==> src/rtl/afg_seq_pkg.sv <==
// Shared types and constants for the waveform playback sequencer.
package afg_seq_pkg;

  // Default datapath widths
  localparam int DEF_ADDR_W  = 14;
  localparam int DEF_CNT_W   = 16;
  localparam int DEF_DIV_W   = 16;

  // Supported RAM read latency range (address to data, in clocks)
  localparam int MEM_LAT_MIN = 1;
  localparam int MEM_LAT_MAX = 4;
  localparam int DEF_MEM_LAT = 2;

  // Playback sequencer states
  typedef enum logic [1:0] {
    IDLE  = 2'd0,
    PLAY  = 2'd1,
    DRAIN = 2'd2,
    DONE  = 2'd3
  } seq_state_e;

endpackage

==> src/rtl/sample_tick_gen.sv <==
// Sample-rate prescaler: emits one tick every div_i+1 enabled clocks,
// starting with a tick on the first enabled clock after a clear.
module sample_tick_gen #(
  parameter int DIV_W = 16
) (
  input  logic             clk_i,
  input  logic             rst_n_i,
  input  logic             clear_i,
  input  logic             en_i,
  input  logic [DIV_W-1:0] div_i,
  output logic             tick_o
);

  logic [DIV_W-1:0] cnt_q;
  logic [DIV_W-1:0] cnt_d;

  // Next count: clear wins, otherwise count 0..div_i while enabled
  always_comb begin
    cnt_d = cnt_q;
    if (clear_i) begin
      cnt_d = '0;
    end else if (en_i) begin
      cnt_d = (cnt_q >= div_i) ? '0 : cnt_q + DIV_W'(1);
    end
  end

  // Prescaler count register
  always_ff @(posedge clk_i or negedge rst_n_i) begin
    if (!rst_n_i) begin
      cnt_q <= '0;
    end else begin
      cnt_q <= cnt_d;
    end
  end

  assign tick_o = en_i && (cnt_q == '0);

endmodule

==> src/rtl/waveform_playback_sequencer.sv <==
// Plays one waveform segment out of RAM when the trigger level rises:
// issues read strobes at a programmable rate, repeats the segment
// Cycle_Count times (0 = forever), waits for the read pipe to empty and
// returns a one-clock Ending_Sout pulse.
//
// Read interface: Mem_Rd_EN high for one clock qualifies Wave_Addr in that
// same clock; the RAM has no backpressure. Sample_Valid is high exactly
// MEM_LAT clocks after each strobe, marking the matching read data.
module waveform_playback_sequencer
  import afg_seq_pkg::*;
#(
  parameter int ADDR_W  = DEF_ADDR_W,
  parameter int CNT_W   = DEF_CNT_W,
  parameter int DIV_W   = DEF_DIV_W,
  parameter int MEM_LAT = DEF_MEM_LAT
) (
  input  logic              Clock,
  input  logic              Reset_N,
  input  logic              Trig_Ctrl_Sin,
  input  logic [ADDR_W-1:0] Start_Addr,
  input  logic [ADDR_W-1:0] Stop_Addr,
  input  logic [CNT_W-1:0]  Cycle_Count,
  input  logic [DIV_W-1:0]  Sample_Div,
  output logic [ADDR_W-1:0] Wave_Addr,
  output logic              Mem_Rd_EN,
  output logic              Sample_Valid,
  output logic              Busy,
  output logic              Ending_Sout,
  output seq_state_e        Seq_State
);

  seq_state_e        state_q;
  logic              trig_prev_q;
  logic [ADDR_W-1:0] start_q;
  logic [ADDR_W-1:0] stop_q;
  logic [CNT_W-1:0]  cyc_q;
  logic [DIV_W-1:0]  div_q;
  logic [CNT_W-1:0]  rem_q;
  logic [ADDR_W-1:0] addr_q;
  logic [MEM_LAT-1:0] pipe_q;
  logic [MEM_LAT-1:0] pipe_d;

  logic rise;
  logic tick;
  logic in_play;
  logic running;
  logic abort;
  logic pipe_empty;
  logic at_stop;
  logic last_lap;

  assign rise       = Trig_Ctrl_Sin && !trig_prev_q;
  assign in_play    = (state_q == PLAY);
  assign running    = (state_q == PLAY) || (state_q == DRAIN);
  assign abort      = running && !Trig_Ctrl_Sin;
  assign pipe_empty = (pipe_q == '0);
  assign at_stop    = (addr_q == stop_q);
  assign last_lap   = (cyc_q != '0) && (rem_q == CNT_W'(1));

  // Prescaler is held cleared outside PLAY so the first PLAY cycle ticks
  sample_tick_gen #(
    .DIV_W (DIV_W)
  ) u_tick (
    .clk_i   (Clock),
    .rst_n_i (Reset_N),
    .clear_i (!in_play),
    .en_i    (in_play),
    .div_i   (div_q),
    .tick_o  (tick)
  );

  // Playback FSM with config snapshot, address walk and repeat counting
  always_ff @(posedge Clock or negedge Reset_N) begin
    if (!Reset_N) begin
      state_q     <= IDLE;
      trig_prev_q <= 1'b0;
      start_q     <= '0;
      stop_q      <= '0;
      cyc_q       <= '0;
      div_q       <= '0;
      rem_q       <= '0;
      addr_q      <= '0;
    end else begin
      trig_prev_q <= Trig_Ctrl_Sin;
      unique case (state_q)
        IDLE: begin
          if (rise) begin
            start_q <= Start_Addr;
            stop_q  <= Stop_Addr;
            cyc_q   <= Cycle_Count;
            div_q   <= Sample_Div;
            rem_q   <= Cycle_Count;
            addr_q  <= Start_Addr;
            state_q <= PLAY;
          end
        end
        PLAY: begin
          if (!Trig_Ctrl_Sin) begin
            state_q <= IDLE;
          end else if (tick) begin
            if (!at_stop) begin
              addr_q <= addr_q + ADDR_W'(1);
            end else if (last_lap) begin
              state_q <= DRAIN;
            end else begin
              addr_q <= start_q;
              if (cyc_q != '0) begin
                rem_q <= rem_q - CNT_W'(1);
              end
            end
          end
        end
        DRAIN: begin
          if (!Trig_Ctrl_Sin) begin
            state_q <= IDLE;
          end else if (pipe_empty) begin
            state_q <= DONE;
          end
        end
        DONE: begin
          if (!Trig_Ctrl_Sin) begin
            state_q <= IDLE;
          end
        end
      endcase
    end
  end

  // Valid pipe: strobe history shifted MEM_LAT deep, flushed on abort
  always_comb begin
    pipe_d = '0;
    if (!abort) begin
      pipe_d[0] = Mem_Rd_EN;
      for (int i = 1; i < MEM_LAT; i++) begin
        pipe_d[i] = pipe_q[i-1];
      end
    end
  end

  // Valid pipe register
  always_ff @(posedge Clock or negedge Reset_N) begin
    if (!Reset_N) begin
      pipe_q <= '0;
    end else begin
      pipe_q <= pipe_d;
    end
  end

  assign Wave_Addr    = addr_q;
  assign Mem_Rd_EN    = tick;
  assign Sample_Valid = pipe_q[MEM_LAT-1];
  assign Busy         = running;
  assign Ending_Sout  = (state_q == DRAIN) && pipe_empty && Trig_Ctrl_Sin;
  assign Seq_State    = state_q;

endmodule

==> config.mk <==
export PLATFORM = ihp-sg13g2
export DESIGN_NAME = waveform_playback_sequencer
export DESIGN_NICKNAME = d
export VERILOG_FILES = /design/src/rtl/afg_seq_pkg.sv /design/src/rtl/sample_tick_gen.sv /design/src/rtl/waveform_playback_sequencer.sv
export SDC_FILE = /design/constraint.sdc
export NUM_CORES = 1
export LEC_CHECK = 0
export BUFFER_PORTS_ARGS = -buffer_cell sg13g2_buf_2
export CAP_MARGIN = 20
export CORE_ASPECT_RATIO = 0.9
export CORE_UTILIZATION = 63
export DETAILED_ROUTE_END_ITERATION = 16
export PLACE_DENSITY = 0.93
export REMOVE_ABC_BUFFERS = 1
export SLEW_MARGIN = 20
export SYNTH_ARGS = -nofsm -noshare
export SYNTH_HDL_FRONTEND = slang
export SYNTH_SLANG_ARGS = --single-unit
==> constraint.sdc <==
create_clock -name Clock -period 3 [get_ports Clock]
set_clock_uncertainty 0.05 [all_clocks]
set_input_delay 0.6 -clock Clock [delete_from_list [all_inputs] [get_ports Clock]]
set_output_delay 0.6 -clock Clock [all_outputs]
set_load 0.02 [all_outputs]
==> impl_metrics.ini <==
[grt]
grt_pass1_vias = 5193
grt_pass1_wl_um = 34400
track_usage_pct = 10.5
gr-total-overflow = 0
grt_max_degree = 17
antenna_found_initial = 0

[layout]
seqCellArea_mm2 = 0.00544
fill_cells = 710
drive_above_1_share_pct = 15.2
postLayoutCellArea_mm2 = 0.0123
diodes = 0
syn_to_final_growth_pct = 11.0
multi_input_area_mm2 = 0.00489
nNetsFinal = 779
final_cells = 715
finalCoreUtilization_pct = 73.0

[clock_network]
cts-root-buf = buf_8
clk_path_buf_depth = 2
cts.sinks = 111
h-tree-depth = 4
clk_latency_ps = 300
hold_buffers = 0
tritoncts = built
clkTransAtPathRegs_ps = 30
cts_resized = 0
post-cts-setup-buffer-count = 0
cts_made_buffers = 17

[synthesis]
ys_ff_latch = 111
yosys.area.top_type = dfrbpq_1
syn_area_mm2 = 0.0111
ys_seq_area_share_pct = 48.9
syn_avg_cell_area_um2 = 18.1
synthFlopType = dfrbpq_1
synthTopCellsByArea = dfrbpq_1, mux2_1, o21ai_1
synth_top_area_share_pct = 48.9
synth_cell_types = 32
syn_inst = 614
ys_top_cells_by_count = dfrbpq_1, mux2_1, o21ai_1
ys_warn_count = 1
synth_most_common_cell = dfrbpq_1

[power]
power_leakage_nw = 377
total_power_w = 0.00420
irDropWorstVdd_mv = 4.68
power.density_mw_per_mm2 = 340

[timing]
rsz0062_at_grt = no
drv_fanout = 1
hold_ws_ps = 238
fin_crit_ps = 2280
relSlewSlack_pct = 85.1
fmax_ghz = 0.439
slew_violations = 0
hold_viol_final = 0
fin_crit_sh_pct = 75.9
finalSetupViolCount = 0
worst_pin_slew_ps = 373

[status]
status = finished, violations left
violations = max-fanout violations

[worst_setup_path]
cp_slowest_cell = or4_1
path_cells = xnor2_1, nand4_1, or4_1, o21ai_1, buf_1, buf_1, o21ai_1, o21ai_1
worst_path_most_repeated_cell = o21ai_1
worstSetupPathType = reg -> reg
startpoint_type = register
worstSetupEndpointType = register
required_ps = 3110
crit_arrival_ps = 2380
max_stage_delay_ps = 350
critPathMaxFanout = 8
critPathBufInv = 2
cp_top_family = simple AND/OR/NAND/NOR gates

[route]
ant_nets = 0
wl_um = 21700
num_vias = 5079
route.metal3.wl_um = 9000
via_per_inst = 7.10
first_pass_iters = 5
drt_iter0_drc = 375
wl_metal4_um = 1440
drc = 0
drt-metal2-wl_um = 11300
wl_per_cell_um = 30.3

[floorplan]
tap_cells = 0
die_w_um = 175
rows = 32
io_pins = 83
core_area_mm2 = 0.0169
start_util_pct = 65.8
fp.dieH_um = 161
dieArea_mm2 = 0.0282

[placed_design]
place_inst = 697
dp_hpwl_um = 16400
place_congestion = 0.536
placed_area_mm2 = 0.0116
io_buffers = 82

[run]
maxCapViolations = 0

[worst_hold_path]
min_path_type = reg -> reg
==> metal layers <==
metal   vias up  part of all wire, %  global-route usage (%)
Metal5        -                    0                       0
Metal4        0                  6.6                   0.788
Metal3      272                   41                    15.1
Metal2     2363                   52                    27.6
Metal1     2444                    -                       -
==> flip-flops by register name, summed over array words and instances, names as in the netlist <==
signal,flops
Wave_Addr,14
Seq_State,2
pipe_q,2
stop_q,14
trig_prev_q,1
cyc_q,16
u_tick.cnt_q,16
rem_q,16
start_q,14
div_q,16
==> worst min-delay path, stage by stage (launching register included) <==
cell      delay (ps)
dfrbpq_1         180
nand2_1           40
o21ai_1           40
==> final cells by class <==
class                      count  share of cell area [%]
clock buffer                  17                    6.07
sequential                   111                    44.1
inverter                      21                   0.927
timing repair buffer         137                    9.27
clock inverter                 1                  0.0441
multi-input combinational    428                    39.6
==> cells by family after synthesis <==
family	count (synthesis)	synth area share, %
mux	63	10.3
flops	111	48.9
compound gates	114	10.2
buf+inv	75	7.12
xor+xnor	35	4.57
simple gates	216	18.9
==> per-stage QoR <==
stage          TNS, ps  setup slack (ps)
3_3_place_gp         0               972
4_1_cts              0               778
5_1_grt              0               558
3_5_place_dp         0               896
6_report             0               724
2_1_floorplan    -40.2             -40.2
==> path summary, 6_finish.rpt <==
| check | start | end | slack [ps] | cells past startpoint |
|---|---|---|---|---|
| max | Wave_Addr[8] | Wave_Addr[13] | 720 | 8 |
| min | cyc_q[13] | cyc_q[13] | 240 | 2 |
| max reg2reg | Wave_Addr[8] | Wave_Addr[13] | 720 | 8 |
| min reg2reg | cyc_q[13] | cyc_q[13] | 240 | 2 |
| max in group asynchronous | Reset_N | cyc_q[8] | 1620 | 4 |
| min in group asynchronous | Reset_N | div_q[4] | 490 | 1 |
==> power breakdown <==
part           switching (W)  total [W]  internal, W
Combinational       0.000266   0.000514     0.000248
Sequential          0.000170    0.00248      0.00231
Clock               0.000406    0.00121     0.000799
==> cells in the final DEF, fill, tap and decap left out, types with 11 or more instances in the layout <==
| master | count |
|---|---|
| nand4_1 | 20 |
| buf_1 | 55 |
| nor2_1 | 39 |
| nor3_1 | 25 |
| buf_2 | 82 |
| nor2b_1 | 11 |
| a21oi_1 | 28 |
| nand3_1 | 11 |
| o21ai_1 | 59 |
| xnor2_1 | 27 |
| nand2b_1 | 19 |
| inv_1 | 22 |
| mux2_1 | 63 |
| nand2_1 | 27 |
| buf_16 | 16 |
| and2_1 | 16 |
| dfrbpq_1 | 111 |
(Power assumes the default switching activity.)
